$ cat src/rtl/sine_serial_rx_pkg.sv
// Shared definitions for the serial sample receiver: FSM encoding, widths and a
// bit-placement helper used by the deserializer.
package sine_serial_rx_pkg;

   typedef enum logic {
      IDLE  = 1'b0,
      SHIFT = 1'b1
   } rx_state_e;

   localparam int SAMPLE_W = 8;
   localparam int COUNT_W  = 16;
   localparam int BCNT_W   = 3;

   // Returns word with bit pos replaced by b.
   function automatic logic [SAMPLE_W-1:0] put_bit(input logic [SAMPLE_W-1:0] word,
                                                   input logic [BCNT_W-1:0]   pos,
                                                   input logic                b);
      logic [SAMPLE_W-1:0] res;
      res      = word;
      res[pos] = b;
      return res;
   endfunction

endpackage

$ cat src/rtl/pwm_gen.sv
// Free-running PWM: counter advances on tick_enable, duty is latched only at the
// counter wrap so a period is never cut short, output is registered.
module pwm_gen #(
   parameter int PWM_BITS = 8
) (
   input  logic                clk,
   input  logic                rst_n,
   input  logic                tick_enable,
   input  logic [PWM_BITS-1:0] duty_in,
   output logic                pwm_out
);

   logic [PWM_BITS-1:0] pwm_cnt_r;
   logic [PWM_BITS-1:0] duty_r;
   logic                pwm_r;

   // Counter, period-aligned duty latch and comparator register.
   always_ff @(posedge clk or negedge rst_n) begin
      if (!rst_n) begin
         pwm_cnt_r <= {PWM_BITS{1'b0}};
         duty_r    <= {PWM_BITS{1'b0}};
         pwm_r     <= 1'b0;
      end else begin
         if (tick_enable) begin
            pwm_cnt_r <= pwm_cnt_r + PWM_BITS'(1);
            if (pwm_cnt_r == {PWM_BITS{1'b1}}) begin
               duty_r <= duty_in;
            end else begin
               duty_r <= duty_r;
            end
         end else begin
            pwm_cnt_r <= pwm_cnt_r;
            duty_r    <= duty_r;
         end
         pwm_r <= (pwm_cnt_r < duty_r);
      end
   end

   assign pwm_out = pwm_r;

endmodule

$ cat src/rtl/sine_serial_rx.sv
// MSB-first serial sample deserializer with frame abort detection, good-frame
// counter and PWM reconstruction of the last complete sample.
module sine_serial_rx
   import sine_serial_rx_pkg::*;
#(
   parameter int PWM_BITS = 8
) (
   input  logic                clk,
   input  logic                rst_n,
   input  logic                SI,
   input  logic                SI_en,
   input  logic                soc,
   input  logic                tick_enable,
   output logic [SAMPLE_W-1:0] pdata,
   output logic                data_valid,
   output logic                frame_err,
   output logic [COUNT_W-1:0]  sample_count,
   output logic                pwm_out
);

   rx_state_e           state_r,  state_s;
   logic [BCNT_W-1:0]   bcnt_r,   bcnt_s;
   logic [SAMPLE_W-1:0] shift_r,  shift_s;
   logic [SAMPLE_W-1:0] pdata_r,  pdata_s;
   logic                valid_r,  valid_s;
   logic                err_r,    err_s;
   logic [COUNT_W-1:0]  count_r,  count_s;

   // Next-state and output decode for the deserializer.
   always_comb begin
      state_s = state_r;
      bcnt_s  = bcnt_r;
      shift_s = shift_r;
      pdata_s = pdata_r;
      valid_s = 1'b0;
      err_s   = 1'b0;
      count_s = count_r;
      case (state_r)
         IDLE: begin
            if (SI_en && soc) begin
               shift_s = put_bit({SAMPLE_W{1'b0}}, 3'd7, SI);
               bcnt_s  = 3'd1;
               state_s = SHIFT;
            end else begin
               state_s = IDLE;
            end
         end
         SHIFT: begin
            if (SI_en && soc) begin
               // Restart: the aborting bit becomes bit 7 of the new frame.
               err_s   = 1'b1;
               shift_s = put_bit({SAMPLE_W{1'b0}}, 3'd7, SI);
               bcnt_s  = 3'd1;
            end else if (SI_en) begin
               shift_s = put_bit(shift_r, 3'd7 - bcnt_r, SI);
               if (bcnt_r == 3'd7) begin
                  pdata_s = shift_s;
                  valid_s = 1'b1;
                  count_s = count_r + COUNT_W'(1);
                  shift_s = {SAMPLE_W{1'b0}};
                  bcnt_s  = 3'd0;
                  state_s = IDLE;
               end else begin
                  bcnt_s  = bcnt_r + 3'd1;
               end
            end else begin
               state_s = SHIFT;
            end
         end
         default: begin
            state_s = IDLE;
            bcnt_s  = 3'd0;
            shift_s = {SAMPLE_W{1'b0}};
         end
      endcase
   end

   // Deserializer state and output registers.
   always_ff @(posedge clk or negedge rst_n) begin
      if (!rst_n) begin
         state_r <= IDLE;
         bcnt_r  <= 3'd0;
         shift_r <= {SAMPLE_W{1'b0}};
         pdata_r <= {SAMPLE_W{1'b0}};
         valid_r <= 1'b0;
         err_r   <= 1'b0;
         count_r <= {COUNT_W{1'b0}};
      end else begin
         state_r <= state_s;
         bcnt_r  <= bcnt_s;
         shift_r <= shift_s;
         pdata_r <= pdata_s;
         valid_r <= valid_s;
         err_r   <= err_s;
         count_r <= count_s;
      end
   end

   assign pdata        = pdata_r;
   assign data_valid   = valid_r;
   assign frame_err    = err_r;
   assign sample_count = count_r;

   pwm_gen #(
      .PWM_BITS (PWM_BITS)
   ) u_pwm_gen (
      .clk         (clk),
      .rst_n       (rst_n),
      .tick_enable (tick_enable),
      .duty_in     (pdata_r),
      .pwm_out     (pwm_out)
   );

endmodule

$ cat config.mk
export PLATFORM = ihp-sg13g2
export DESIGN_NAME = sine_serial_rx
export DESIGN_NICKNAME = d
export VERILOG_FILES = /design/src/rtl/sine_serial_rx_pkg.sv /design/src/rtl/pwm_gen.sv /design/src/rtl/sine_serial_rx.sv
export SDC_FILE = /design/constraint.sdc
export NUM_CORES = 1
export LEC_CHECK = 0
export BUFFER_PORTS_ARGS = -buffer_cell sg13g2_buf_1
export CAP_MARGIN = 10
export CORE_ASPECT_RATIO = 0.9
export CORE_UTILIZATION = 45
export DETAILED_ROUTE_END_ITERATION = 12
export PLACE_DENSITY = 0.77
export RECOVER_POWER = 50
export REMOVE_ABC_BUFFERS = 1
export SYNTH_ARGS = -nofsm -noshare
export SYNTH_HDL_FRONTEND = slang
export SYNTH_HIERARCHICAL = 1
export SYNTH_SLANG_ARGS = --single-unit
$ cat constraint.sdc
create_clock -name clk -period 1.2 [get_ports clk]
set_clock_uncertainty 0.05 [all_clocks]
set_input_delay 0.18 -clock clk [delete_from_list [all_inputs] [get_ports clk]]
set_output_delay 0.18 -clock clk [all_outputs]
set_load 0.01 [all_outputs]
$ cat ihp-sg13g2_excerpts/config.mk
# From ihp-sg13g2/config.mk (excerpt)
# The design's config.mk overrides what is set with ?=.
export DONT_USE_CELLS += \
sg13g2_lgcp_1 \
sg13g2_sighold \
sg13g2_slgcp_1 \
sg13g2_dfrbp_2
export IO_PLACER_V ?= Metal2
export IO_PLACER_H ?= Metal3
export CORE_MARGIN ?= 17.5
export PLACE_DENSITY ?= 0.65
export MIN_ROUTING_LAYER    ?= Metal2
export MAX_ROUTING_LAYER    ?= Metal5
$ cat ihp-sg13g2_excerpts/tech.lef
# From ihp-sg13g2/lef/sg13g2_tech.lef (excerpt)
LAYER Metal1
  TYPE ROUTING ;
  DIRECTION HORIZONTAL ;
  PITCH 0.42 ;
  WIDTH 0.16 ;
END Metal1
LAYER Metal2
  TYPE ROUTING ;
  DIRECTION VERTICAL ;
  PITCH 0.48 ;
  WIDTH 0.20 ;
END Metal2
LAYER Metal3
  TYPE ROUTING ;
  DIRECTION HORIZONTAL ;
  PITCH 0.42 ;
  WIDTH 0.20 ;
END Metal3
LAYER Metal4
  TYPE ROUTING ;
  DIRECTION VERTICAL ;
  PITCH 0.48 ;
  WIDTH 0.20 ;
END Metal4
LAYER Metal5
  TYPE ROUTING ;
  DIRECTION HORIZONTAL ;
  PITCH 0.42 ;
  WIDTH 0.20 ;
END Metal5
# From ihp-sg13g2/lef/sg13g2_stdcell.lef (excerpt)
SITE CoreSite
  CLASS CORE ;
  SIZE 0.48 BY 3.78 ;
END CoreSite
$ cat ihp-sg13g2_excerpts/setRC.tcl
# From ihp-sg13g2/setRC.tcl (excerpt)
# kohm/um and pF/um, for estimates until the routed wires are extracted.
set_layer_rc -layer Metal2 -resistance 2.53519E-03 -capacitance 1.69121E-04
set_layer_rc -layer Metal3 -resistance 1.54329E-03 -capacitance 1.82832E-04
set_layer_rc -layer Metal4 -resistance 6.31424E-04 -capacitance 1.66454E-04
set_layer_rc -layer Metal5 -resistance 6.84051E-04 -capacitance 8.57431E-05
set_wire_rc -signal -resistance 2.07259E-03 -capacitance 1.73072E-04
set_wire_rc -clock -resistance 2.48603E-03 -capacitance 1.44812E-04
$ cat ihp-sg13g2_excerpts/cells.lib
/* An excerpt, not the whole library; the values are those that the flow read. Cells: for some kinds
   of gate, the type with the most instances after synthesis (run 1). It also covers part of the
   worst setup path after synthesis (run 1). Some of that path's arcs have their delay table, with
   only the index points near the path's slews and loads. Of an arc's conditions, only those that
   set its delay on the path are kept. Everything else is left out. */
/* ihp-sg13g2/lib/sg13g2_stdcell_typ_1p20V_25C.lib */
library (sg13g2_stdcell_typ_1p20V_25C) {
  delay_model : table_lookup;
  capacitive_load_unit (1,pf);
  leakage_power_unit : "1pW";
  time_unit : "1ns";
  voltage_unit : "1V";
  nom_temperature : 25;
  nom_voltage : 1.2;
  operating_conditions (sg13g2_stdcell_typ_1p20V_25C) {
    process : 1;
    temperature : 25;
    voltage : 1.2;
  }
  lu_table_template (TIMING_DELAY_7x7ds1) {
    variable_1 : input_net_transition;
    variable_2 : total_output_net_capacitance;
  }
  cell (sg13g2_buf_16) {
    area : 45.36;
    pin (X) {
      direction : "output";
      function : "A";
      max_capacitance : 4.8;
      timing () {
        related_pin : "A";
        timing_sense : positive_unate;
        timing_type : combinational;
        cell_rise (TIMING_DELAY_7x7ds1) {
          index_1 ("0.0186, 0.0966, 0.174");
          index_2 ("0.001, 0.3744");
          values ( \
            "0.0559696, 0.129942", \
            "0.09361, 0.168776", \
            "0.118026, 0.195208" \
          );
        }
      }
    }
    pin (A) {
      direction : "input";
      capacitance : 0.0170499;
    }
  }
  cell (sg13g2_dfrbpq_1) {
    area : 48.9888;
    cell_leakage_power : 510.516;
    pin (Q) {
      direction : "output";
      function : "IQ";
      max_capacitance : 0.3;
    }
    pin (CLK) {
      direction : "input";
      capacitance : 0.00276968;
    }
    pin (D) {
      direction : "input";
      capacitance : 0.00141962;
    }
    pin (RESET_B) {
      direction : "input";
      capacitance : 0.00508666;
    }
    ff (IQ,IQN) {
      clear : "RESET_B'";
      clocked_on : "CLK";
      next_state : "D";
    }
  }
  cell (sg13g2_mux2_1) {
    area : 18.144;
    cell_leakage_power : 246.339;
    pin (X) {
      direction : "output";
      function : "(!S*A0)+(S*A1)";
      max_capacitance : 0.3;
    }
    pin (A0) {
      direction : "input";
      capacitance : 0.00278055;
    }
    pin (A1) {
      direction : "input";
      capacitance : 0.00288461;
    }
    pin (S) {
      direction : "input";
      capacitance : 0.00505031;
    }
  }
  cell (sg13g2_nand4_1) {
    area : 10.8864;
    pin (Y) {
      direction : "output";
      function : "!(A*B*C*D)";
      max_capacitance : 0.3;
      timing () {
        related_pin : "D";
        timing_sense : negative_unate;
        timing_type : combinational;
        cell_fall (TIMING_DELAY_7x7ds1) {
          index_1 ("0.174, 0.3294, 0.6408");
          index_2 ("0.001, 0.0234");
          values ( \
            "0.1265, 0.313436", \
            "0.15249, 0.354015", \
            "0.187634, 0.422377" \
          );
        }
      }
    }
    pin (A) {
      direction : "input";
      capacitance : 0.00287103;
    }
    pin (B) {
      direction : "input";
      capacitance : 0.00301034;
    }
    pin (C) {
      direction : "input";
      capacitance : 0.00302907;
    }
    pin (D) {
      direction : "input";
      capacitance : 0.00299934;
    }
  }
  cell (sg13g2_nor4_2) {
    area : 21.7728;
    pin (Y) {
      direction : "output";
      function : "!(A+B+C+D)";
      max_capacitance : 0.6;
      timing () {
        related_pin : "B";
        timing_sense : negative_unate;
        timing_type : combinational;
        cell_rise (TIMING_DELAY_7x7ds1) {
          index_1 ("0.0966, 0.174");
          index_2 ("0.001, 0.0468");
          values ( \
            "0.131772, 0.407908", \
            "0.148284, 0.429142" \
          );
        }
      }
    }
    pin (A) {
      direction : "input";
      capacitance : 0.00575888;
    }
    pin (B) {
      direction : "input";
      capacitance : 0.00571716;
    }
    pin (C) {
      direction : "input";
      capacitance : 0.00567206;
    }
    pin (D) {
      direction : "input";
      capacitance : 0.00553397;
    }
  }
  cell (sg13g2_xnor2_1) {
    area : 14.5152;
    cell_leakage_power : 194.767;
    pin (Y) {
      direction : "output";
      function : "!(A^B)";
      max_capacitance : 0.3;
      timing () {
        related_pin : "B";
        timing_sense : positive_unate;
        timing_type : combinational;
        when : "A";
        cell_fall (TIMING_DELAY_7x7ds1) {
          index_1 ("0.0966, 0.174, 0.3294");
          index_2 ("0.001, 0.0234");
          values ( \
            "0.103958, 0.197621", \
            "0.124748, 0.219568", \
            "0.154555, 0.252014" \
          );
        }
      }
    }
    pin (A) {
      direction : "input";
      capacitance : 0.00562179;
    }
    pin (B) {
      direction : "input";
      capacitance : 0.00508831;
    }
  }
}
### The excerpt's cells in the synthesized netlist (run 1)

Instances and area:

| cell type | number | total area (um^2) |
|---|---|---|
| dfrbpq_1 | 54 | 2645.4 |
| mux2_1 | 20 | 362.9 |
| xnor2_1 | 19 | 275.8 |
| nand4_1 | 8 | 87.1 |
| buf_16 | 1 | 45.4 |
| nor4_2 | 1 | 21.8 |
| types not in the excerpt (24) | 107 | 1023.2 |
| total | 210 | 4461.5 |

### Worst setup path after synthesis (run 1), arc by arc

No wires, ideal clock.

| launch | value |
|---|---|
| path kind | register -> register |
| clock arrival at the launching flip-flop | 0.0000 ns |

Arc by arc:

| cell type | timing arc | transitions | slew at the input (ns) | fanout | load (pF) | cell delay (ns) |
|---|---|---|---|---|---|---|
| dfrbpq_1 | CLK->Q | rise->rise | 0.0000 | 1 | 0.0173 | 0.1948 |
| buf_16 | A->X | rise->rise | 0.0798 | 9 | 0.0291 | 0.0912 |
| nand3_1 | A->Y | rise->fall | 0.0241 | 5 | 0.0161 | 0.1380 |
| nor4_2 | B->Y | fall->rise | 0.1551 | 8 | 0.0266 | 0.3006 |
| nand4_1 | D->Y | rise->fall | 0.2860 | 1 | 0.0051 | 0.1811 |
| xnor2_1 | B->Y | fall->fall | 0.1098 | 1 | 0.0014 | 0.1093 |

| at the end point | value |
|---|---|
| data arrival time | 1.0150 ns |
| data required time | 1.0267 ns |
| setup slack | 0.0117 ns |

==> qor.yml, run 1 <==
status:
  outcome: "complete, no violations"
drt:
  routed-wl-metal4_um: 72
  ant_nets: 0
  route.metal3.wl_um: 2664
  pre_repair_dr_iteration_count: 4
  wl_per_cell_um: 22.80
  post-route-drc-count: 0
  drt_iter0_markers: 112
  routed_wl_um: 6453
  route.detailed.vias_per_inst: 5.830
  drt-metal2-wl_um: 3716
  topRoutingLayerUsed: "Metal4"
  detailroute.via_count: 1650
yosys:
  ys_warn_count: 4
  synth_top_area_share: 0.5929
  dominant_combinational_cell_family_by_area_after_synthesis: "simple AND/OR/NAND/NOR gates"
  area_share_of_xor_xnor_cells_in_the_synthesized_design: 0.08134
  synth.ff_latch_count: 54
  gate_count_of_the_mapped_netlist: 210
  post_synth_mux_area_share: 0.08134
  synth.distinct_cells: 30
  synth_largest_area_cell: "sg13g2_dfrbpq_1"
  synth_compound_area_frac: 0.05813
  synth_cell_area_mm2: 0.004462
  syn_area_per_cell_um2: 21.25
  ys_top_cells_by_area: "sg13g2_dfrbpq_1 59%, sg13g2_mux2_1 8.1%, sg13g2_xnor2_1 6.2%, sg13g2_nand3_1 2.6%, sg13g2_o21ai_1 2.6%"
  synth.yosys.seq_area_share: 0.5929
  post_synth_and_or_nand_nor_area_fraction: 0.1419
pwr:
  total_power_w: 0.003960
  power_leakage_nw: 303.1
  cellPowerDensity_mw_per_mm2: 789.0
  vdd_ir_drop_max_uv: 9847
clock_network:
  cts_made_buffers: 9
  htree_num_levels: 3
  worst_skew_pair.late_latency_ns: 0.23
  post_cts_hold_buffer_count: 0
  ctsRootBufferMaster: "sg13g2_buf_4"
  numClockSinks: 54
  clkTransAtPathRegs_ns: 0.05
  tritoncts_clock_tree: "done"
  ctsLongestPathBuffers: 2
setup_path:
  worst_r2r_endpoint: "sample_count[15]"
  regToRegStartpoint: "sample_count[2]"
  setup.worst_path.end_class: "register"
  worst_r2r_path_depth: 5
  critical_path.max_fanout: 8
  critical-path-top-cell-by-count: "sg13g2_nand4_1"
  required_ns: 1.27
  cpPeakStageDelay_ns: 0.21
  critPathBufInv: 1
  critical_path_arrival_ns: 1.19
  critPathLaunchType: "register"
  critical-path-slowest-cell: "sg13g2_dfrbpq_2"
  crit_chain: "nand4_1 > nor4_2 > buf_8 > nand4_1 > xnor2_1"
  setup.reg_to_reg.worst_slack_ns: 0.08
  timing_worst_setup_path_type: "reg -> reg"
  crit_family: "simple AND/OR/NAND/NOR gates"
floorplan:
  start_util: 0.4700
  placement_rows: 24
  floorplan.die.width_um: 140.0
  taps: 0
  area_inside_the_core_boundary_mm2: 0.009493
  fp.dieArea_mm2: 0.01812
  dieHeight_um: 129.5
  ioPinCount: 33
sta:
  timing.final.hold_violations: 0
  final_min_period_over_clock_period: 0.9339
  fin_hold_ws_ns: 0.1303
  achievable-frequency_mhz: 892.4
  maxSlewHeadroom: 0.9120
  setup_violations: 0
  slew_at_the_pin_closest_to_its_max_slew_limit_ns: 0.2206
  rsz0062_at_grt: "true"
  drv_slew: 0
  finalCriticalPeriod_ns: 1.121
  max_fanout_violation_count: 0
global_routing:
  pin_count_of_the_biggest_net_entering_global_routing: 9
  grt-ovfl-total: 0
  grt_antenna_before_repair: 0
  gr-usage-all-layers: 0.05285
  grt_first_pass_wirelength_um: 10620
  grt_pass1_vias: 1738
cells_and_area:
  layout-drive-gt1-share: 0.06714
  insertedDiodeCount: 0
  multiInputGateArea_mm2: 0.001618
  area_growth_syn_to_layout_pct: 12.48
  fillCellCount: 522
  most-common-layout-cells: "66 x sg13g2_buf_1, 52 x sg13g2_dfrbpq_1, 20 x sg13g2_mux2_1"
  layout_commonest_cell: "sg13g2_buf_1"
  final_net_count: 289
  final_cells: 283
  ff_latch_area_mm2: 0.002649
placed_design:
  hpwl_um: 4994
  numPortBuffers: 32
  dpl.cell_count: 269
  final_weighted_congestion_of_routability_driven_global_placement: 0.5035
hold_path:
  whs_endpoint: "u_pwm_gen/pwm_cnt_r[0]"
  min_delay_path_depth: 3
  worst_hold_path_type: "in -> reg"
  holdCritStartpoint: "tick_enable"
run:
  drv.max_cap_violation_count: 0
==> power breakdown <==
part           switching (W)  internal (W)
Sequential          0.000108       0.00272
Combinational       0.000263      0.000224
Clock               0.000361      0.000281
==> worst max-delay path by stage <==
stage | start | endpoint | slack [ns] | cells past startpoint
after floorplan | state_r | sample_count[3] | -0.18 | 4
after global placement | tick_enable | u_pwm_gen/duty_r[5] | 0.02 | 6
after detailed placement | tick_enable | u_pwm_gen/duty_r[6] | 0.01 | 6
after CTS | u_pwm_gen/pwm_cnt_r[2] | u_pwm_gen/duty_r[6] | 0.04 | 5
after global routing | sample_count[2] | sample_count[15] | -0.006 | 5
final | sample_count[2] | sample_count[15] | 0.08 | 5
==> layer usage <==
layer | GRT usage | vias to the layer above
Metal3 | 0.07932 | 19
Metal5 | 0 | -
Metal4 | 0 | 0
Metal2 | 0.1409 | 716
Metal1 | - | 915
==> timing repair <==
action                                  4_1_cts  5_1_grt
setup buffers                                 0        3
endpoints found under the setup margin        0       11
resized for setup                             0        3
==> synth_stat cells, drive strengths merged <==
master / number
nor3: 3
nand4: 8
nand3: 13
o21ai: 13
nor2b: 3
a21o: 3
nand2: 15
and2: 3
or2: 1
nand2b: 5
xor2: 6
and4: 2
a21oi: 3
and3: 3
a221oi: 3
dfrbpq: 54
buf: 8
inv: 12
a22oi: 3
nor2: 5
mux2: 20
nor4: 2
nand3b: 3
xnor2: 19
==> worst reg2reg max path: stages (launching register included) <==
cell and delay (ns):
sg13g2_dfrbpq_2 0.21, sg13g2_nand4_1 0.18, sg13g2_nor4_2 0.20, sg13g2_buf_8 0.13, sg13g2_nand4_1 0.12, sg13g2_xnor2_1 0.11
==> state kept, by name (all words and copies together) (netlist names) <==
signal               count
state_r                  1
sample_count            16
frame_err                1
u_pwm_gen/pwm_out        1
data_valid               1
pdata                    8
bcnt_r                   3
shift_r                  7
u_pwm_gen/duty_r         8
u_pwm_gen/pwm_cnt_r      8
==> cell families (layout without fill, tap and decap cells) <==
logic type	after synthesis	after routing
simple gates	66	66
compound gates	25	25
xor+xnor	25	25
flops	54	54
mux	20	20
buf+inv	20	93
==> through the flow <==
step	util	setup slack, ns	area, µm²	setup TNS, ns
final	0.5287	0.07937	5019	0
after global routing	0.5287	-0.006101	5019	-0.006101
after detailed placement	0.5117	0.01311	4857	0
after CTS	0.5266	0.03592	4999	0
after floorplan	-	-0.1811	4329	-1.394
after global placement	0.5117	0.02489	4857	0
==> area by class of cell <==
cell class,instances,share of cell area
timing repair buffer,70,0.1085
multi-input combinational,136,0.3225
clock inverter,2,0.002169
inverter,12,0.01302
sequential,54,0.5278
clock buffer,9,0.02603
(Power assumes the default switching activity.)
==> run 2, diff against run 1 <==
--- a/config.mk
+++ b/config.mk
@@ -10,7 +10,7 @@
 export CORE_ASPECT_RATIO = 0.9
 export CORE_UTILIZATION = 45
 export DETAILED_ROUTE_END_ITERATION = 12
-export PLACE_DENSITY = 0.77
+export PLACE_DENSITY = 0.74
 export RECOVER_POWER = 50
 export REMOVE_ABC_BUFFERS = 1
 export SYNTH_ARGS = -nofsm -noshare
==> constraint.sdc (replaced) <==
create_clock -name clk -period 1.3 [get_ports clk]
set_clock_uncertainty 0.05 [all_clocks]
set_input_delay 0.195 -clock clk [delete_from_list [all_inputs] [get_ports clk]]
set_output_delay 0.195 -clock clk [all_outputs]
set_load 0.01 [all_outputs]
==> qor.yml, run 2 (synthesis gave the netlist of run 1 again) <==
setup_path:
  critical-path-slowest-cell: "sg13g2_dfrbpq_1"
  cpPeakStageDelay_ns: 0.23  # +0.02 ns
  critPathBufInv: 1  # unchanged
  crit_family: "simple AND/OR/NAND/NOR gates"
  critPathLaunchType: "register"
  timing_worst_setup_path_type: "reg -> reg"
  critical_path.max_fanout: 8  # unchanged
  critical_path_arrival_ns: 1.27  # +0.08 ns
  required_ns: 1.37  # +0.10 ns
  crit_chain: "nand3_1 > nor4_2 > buf_2 > nand4_1 > xnor2_1"
  setup.worst_path.end_class: "register"
cells_and_area:
  post-route-util: 0.5172  # -0.01147
  layout_commonest_cell: "sg13g2_buf_1"
  final_net_count: 278  # -3.8%
  largest_register_ff_count: 16  # unchanged
  layout-drive-gt1-share: 0.05882  # -0.008314
  insertedDiodeCount: 0  # unchanged
  fillCellCount: 521  # -0.19%
  most-common-layout-cells: "57 x sg13g2_buf_1, 54 x sg13g2_dfrbpq_1, 20 x sg13g2_mux2_1"
  area_growth_syn_to_layout_pct: 10.04
  final_cells: 272  # -3.9%
drt:
  post-route-drc-count: 0  # unchanged
  wl_per_cell_um: 23.04  # +1.0%
  pre_repair_dr_iteration_count: 4  # unchanged
  routed_wl_um: 6266  # -2.9%
  drt-metal2-wl_um: 3436  # -7.5%
  detailroute.via_count: 1630  # -1.2%
  ant_nets: 0  # unchanged
  drt_iter0_markers: 102  # -8.9%
  routed-wl-metal4_um: 99  # +38%
  route.detailed.vias_per_inst: 5.993  # +2.8%
  route.metal3.wl_um: 2722  # +2.2%
sta:
  final_min_period_over_clock_period: 0.9271  # -0.006717
  max_fanout_violation_count: 0  # unchanged
  timing.final.hold_violations: 0  # unchanged
  maxSlewHeadroom: 0.8697  # -0.04233
  slew_at_the_pin_closest_to_its_max_slew_limit_ns: 0.3267  # +0.1061 ns
  timing.setup.tns_ns: 0  # unchanged
  drv_slew: 0  # unchanged
  achievable-frequency_mhz: 829.7  # -7.0%
  setup_violations: 0  # unchanged
  finalCriticalPeriod_ns: 1.205  # +0.08465 ns
floorplan:
  start_util: 0.4700  # unchanged
  placement_rows: 24  # unchanged
  taps: 0  # unchanged
  floorplan.die.width_um: 140.0  # unchanged
  dieHeight_um: 129.5  # unchanged
  fp.dieArea_mm2: 0.01812  # unchanged
  ioPinCount: 33  # unchanged
  area_inside_the_core_boundary_mm2: 0.009493  # unchanged
hold_path:
  worst_hold_path_type: "in -> reg"
global_routing:
  grt_first_pass_wirelength_um: 10070  # -5.2%
  grt_pass1_vias: 1642  # -5.5%
  grt-ovfl-total: 0  # unchanged
  pin_count_of_the_biggest_net_entering_global_routing: 9  # unchanged
  grt_antenna_before_repair: 0  # unchanged
  gr-usage-all-layers: 0.05019  # -0.002659
clock_network:
  ctsRootBufferMaster: "sg13g2_buf_4"
  htree_num_levels: 3  # unchanged
  numClockSinks: 54  # unchanged
  cts_made_buffers: 9  # unchanged
  worst_skew_pair.late_latency_ns: 0.23  # about the same
  tritoncts_clock_tree: "done"
  clkTransAtPathRegs_ns: 0.05  # about the same
  ctsLongestPathBuffers: 2  # unchanged
placed_design:
  hpwl_um: 4708  # -5.7%
  final_weighted_congestion_of_routability_driven_global_placement: 0.4956  # -1.6%
  numPortBuffers: 32  # unchanged
  dpl.cell_count: 259  # -3.7%
pwr:
  vdd_ir_drop_max_uv: 5491  # -44%
  cellPowerDensity_mw_per_mm2: 738.7  # -6.4%
  power_leakage_nw: 310.9  # +2.6%
status:
  outcome: "complete, no violations"
run:
  drv.max_cap_violation_count: 0  # unchanged
## run 2: repair_timing
item,CTS,global route
endpoints found under the hold margin,0,0
endpoints found under the setup margin,0,10
setup buffers,0,2
hold buffers,0,0
resized for setup,0,1
## run 2: worst min-delay path: stages
cell            delay [ns]
sg13g2_buf_1          0.10
sg13g2_nand2_1        0.06
sg13g2_o21ai_1        0.05
## run 2: final cells by class
class / count / area (µm²) / area share
Timing Repair Buffer: 59 / 431.8 / 0.08795
Multi-Input combinational cell: 136 / 1626 / 0.3311
Inverter: 12 / 65.32 / 0.01330
Clock inverter: 2 / 10.89 / 0.002217
Clock buffer: 9 / 130.6 / 0.02661
Sequential cell: 54 / 2645 / 0.5388
## run 2: report_power, final
part / total [W] / internal (W) / switching [W]
logic: 0.000390 / 0.000188 / 0.000202
registers: 0.00264 / 0.00251 / 0.000129
clock network: 0.000595 / 0.000260 / 0.000335
total: 0.00363 / 0.00296 / 0.000666
## run 2: through the flow
step           worst slack [ns]  hold slack, ns  cell area (µm²)  total power, W
6_report                0.09471          0.1491             4910        0.003627
4_1_cts                 0.05915          0.1391             4912        0.003651
5_1_grt               -0.003219          0.1357             4910        0.003771
3_3_place_gp            0.07066          0.2212             4770        0.003055
3_5_place_dp            0.05471          0.2297             4770        0.003066
2_1_floorplan          -0.08105          0.2122             4329        0.002902
## run 2: worst paths after layout
kind	start	to	slack, ns	cells after the start
min in group asynchronous	rst_n	sample_count[1]	0.21	1
setup reg to reg	bcnt_r[1]	sample_count[11]	0.09	5
setup / recovery	bcnt_r[1]	sample_count[11]	0.09	5
hold / removal	SI	shift_r[5]	0.15	3
max in group asynchronous	rst_n	shift_r[2]	0.50	3
hold reg to reg	sample_count[15]	sample_count[15]	0.24	1
## run 2: layer usage
| layer | up-vias | part of all wire | global-route usage |
|---|---|---|---|
| Metal5 | - | 0.0011 | 0 |
| Metal4 | 2 | 0.016 | 0 |
| Metal3 | 27 | 0.43 | 0.07815 |
| Metal2 | 706 | 0.55 | 0.1299 |
| Metal1 | 895 | - | - |
==> run 3, diff against run 2 <==
--- a/config.mk
+++ b/config.mk
@@ -15,5 +15,4 @@
 export REMOVE_ABC_BUFFERS = 1
 export SYNTH_ARGS = -nofsm -noshare
 export SYNTH_HDL_FRONTEND = slang
-export SYNTH_HIERARCHICAL = 1
 export SYNTH_SLANG_ARGS = --single-unit
==> qor.yml, run 3 <==
drt:
  routed_wl_um: 6566  # +4.8%
  post-route-drc-count: 0  # unchanged
  pre_repair_dr_iteration_count: 4  # unchanged
  ant_nets: 0  # unchanged
  route.detailed.vias_per_inst: 5.915  # -1.3%
  detailroute.via_count: 1668  # +2.3%
  wl_per_cell_um: 23.28  # +1.1%
  drt_iter0_markers: 136  # +33%
sta:
  setup_violations: 0  # unchanged
  timing.final.hold_violations: 0  # unchanged
  slew_at_the_pin_closest_to_its_max_slew_limit_ns: 0.3581  # +0.03140 ns
  achievable-frequency_mhz: 818.3  # -1.4%
  timing.setup.tns_ns: 0  # unchanged
  finalCriticalPeriod_ns: 1.222  # +0.01681 ns
  maxSlewHeadroom: 0.8572  # -0.01252
  drv_slew: 0  # unchanged
  max_fanout_violation_count: 0  # unchanged
  final_min_period_over_clock_period: 0.9401  # +0.01293
setup_path:
  critPathLaunchType: "register"
  critical_path_arrival_ns: 1.29  # +0.02 ns
  timing_worst_setup_path_type: "reg -> reg"
  required_ns: 1.37  # about the same
  setup.worst_path.end_class: "register"
  critical_path.max_fanout: 8  # unchanged
clock_network:
  htree_num_levels: 3  # unchanged
  numClockSinks: 54  # unchanged
  tritoncts_clock_tree: "done"
  ctsRootBufferMaster: "sg13g2_buf_4"
  clkTransAtPathRegs_ns: 0.05  # about the same
  cts_made_buffers: 9  # unchanged
  worst_skew_pair.late_latency_ns: 0.23  # about the same
  post_cts_hold_buffer_count: 0  # unchanged
  ctsLongestPathBuffers: 2  # unchanged
floorplan:
  ioPinCount: 33  # unchanged
  floorplan.die.width_um: 139.6  # -0.26%
  fp.dieArea_mm2: 0.01803  # -0.51%
  start_util: 0.4689  # -0.001098
  taps: 0  # unchanged
  dieHeight_um: 129.1  # -0.25%
  placement_rows: 24  # unchanged
  area_inside_the_core_boundary_mm2: 0.009449  # -0.46%
hold_path:
  worst_hold_path_type: "in -> reg"
cells_and_area:
  largest_register_ff_count: 16  # unchanged
  insertedDiodeCount: 0  # unchanged
  most-common-layout-cells: "61 x sg13g2_buf_1, 54 x sg13g2_dfrbpq_1, 22 x sg13g2_mux2_1"
  area_growth_syn_to_layout_pct: 11.63
  layout-drive-gt1-share: 0.04255  # -0.01627
  fin_area_mm2: 0.004946  # +0.74%
  final_net_count: 288  # +3.6%
  layout_commonest_cell: "sg13g2_buf_1"
yosys:
  synth_top_area_share: 0.5971  # +0.004158
  gate_count_of_the_mapped_netlist: 215  # +2.4%
  synth_largest_area_cell: "sg13g2_dfrbpq_1"
  syn_area_per_cell_um2: 20.61  # -3.0%
  synth_cell_area_mm2: 0.004431  # -0.69%
  synth.yosys.seq_area_share: 0.5971  # +0.004158
  synth_commonest_cells: "54 x sg13g2_dfrbpq_1, 22 x sg13g2_mux2_1, 19 x sg13g2_xnor2_1"
  ys_warn_count: 1  # -3
  synth.ff_latch_count: 54  # unchanged
  synth_most_common_cell: "sg13g2_dfrbpq_1"
  synth.distinct_cells: 27  # -10%
  ys_top_cells_by_area: "sg13g2_dfrbpq_1 60%, sg13g2_mux2_1 9.0%, sg13g2_xnor2_1 6.2%, sg13g2_nand3_1 2.7%, sg13g2_nand2_1 2.5%"
  synth_ff_type: "sg13g2_dfrbpq_1"
global_routing:
  gr-usage-all-layers: 0.05181  # +0.001628
  grt_antenna_before_repair: 0  # unchanged
  grt_first_pass_wirelength_um: 10350  # +2.7%
  pin_count_of_the_biggest_net_entering_global_routing: 9  # unchanged
  grt_pass1_vias: 1756  # +6.9%
  grt-ovfl-total: 0  # unchanged
pwr:
  cellPowerDensity_mw_per_mm2: 785.5  # +6.3%
  power_leakage_nw: 301.1  # -3.2%
  vdd_ir_drop_max_uv: 3971  # -28%
placed_design:
  dpl-instance-area_mm2: 0.004803  # +0.68%
  hpwl_um: 5112  # +8.6%
  numPortBuffers: 32  # unchanged
  final_weighted_congestion_of_routability_driven_global_placement: 0.4637  # -6.4%
status:
  outcome: "complete, no violations"
run:
  drv.max_cap_violation_count: 0  # unchanged
## run 3: cell count changes after synthesis, moves of 3 or more
cell	change
sg13g2_a21o_1	-3
sg13g2_a22oi_1	+6
sg13g2_and3_1	-3
sg13g2_inv_1	+4
sg13g2_nor2_1	+3
sg13g2_nor2b_1	+3
sg13g2_nor3_1	+3
sg13g2_nor4_1	+3
sg13g2_o21ai_1	-5
## run 3: through the flow
stage | hold slack, ns | setup slack [ns] | utilization | power, W | std cells
5_1_grt | 0.1043 | -0.03704 | 0.5234 | 0.004054 | 282
2_1_floorplan | 0.2105 | -0.09920 | - | 0.003102 | 209
3_5_place_dp | 0.2230 | 0.04711 | 0.5083 | 0.003320 | 271
4_1_cts | 0.1084 | 0.06286 | 0.5232 | 0.003913 | 282
3_3_place_gp | 0.2213 | 0.05150 | 0.5083 | 0.003300 | 271
6_report | 0.1240 | 0.07791 | 0.5234 | 0.003885 | 282
## run 3: cell families (layout without fill, tap and decap cells)
group,Yosys count,after routing,share of synthesized area
buf+inv,22,89,0.03850
xor+xnor,24,24,0.07863
mux,22,22,0.09010
simple gates,73,73,0.1499
flops,54,54,0.5971
compound gates,20,20,0.04579
## run 3: power breakdown
| part | internal (W) | switching, W | total (W) |
|---|---|---|---|
| logic | 0.000260 | 0.000313 | 0.000574 |
| clock network | 0.000260 | 0.000340 | 0.000600 |
| registers | 0.00259 | 0.000122 | 0.00271 |
| total | 0.00311 | 0.000775 | 0.00389 |
## run 3: final timing paths
check / from / end / slack, ns / cells past startpoint
worst max-delay path: u_pwm_gen.pwm_cnt_r[2] / u_pwm_gen.duty_r[3] / 0.08 / 6
worst min register to register: u_pwm_gen.pwm_cnt_r[3] / u_pwm_gen.pwm_cnt_r[3] / 0.23 / 1
worst max register to register: u_pwm_gen.pwm_cnt_r[2] / u_pwm_gen.duty_r[3] / 0.08 / 6
min in group asynchronous: rst_n / u_pwm_gen.duty_r[7] / 0.27 / 2
worst min-delay path: tick_enable / u_pwm_gen.pwm_cnt_r[3] / 0.12 / 3
max in group asynchronous: rst_n / bcnt_r[0] / 0.61 / 3
## run 3: area by class of cell
| type | count | area (µm²) |
|---|---|---|
| sequential | 54 | 2645 |
| timing repair buffer | 62 | 457.2 |
| clock buffer | 9 | 130.6 |
| clock inverter | 2 | 10.89 |
| inverter | 16 | 87.09 |
| multi-input combinational | 139 | 1615 |
| fill | 529 | 4503 |
## run 3: routing by layer
layer / wire [µm] / part of all wire / track usage / up-vias
Metal4: 70 / 0.011 / 0 / 0
Metal2: 3865 / 0.59 / 0.1363 / 732
Metal5: 0 / 0 / 0 / -
Metal1: - / - / - / 920
Metal3: 2630 / 0.40 / 0.07920 / 16
## run 3: worst max-delay path: stages, from the launching register on
cell	delay, ns
sg13g2_dfrbpq_1	0.22
sg13g2_nand4_1	0.15
sg13g2_nor2_1	0.12
sg13g2_and2_1	0.13
sg13g2_nand4_1	0.15
sg13g2_buf_4	0.15
sg13g2_mux2_1	0.14
## run 3: repair_timing
item,CTS,global route
resized for setup,0,2
setup buffers,0,0
hold endpoints to repair,0,0
setup endpoints to repair,0,8
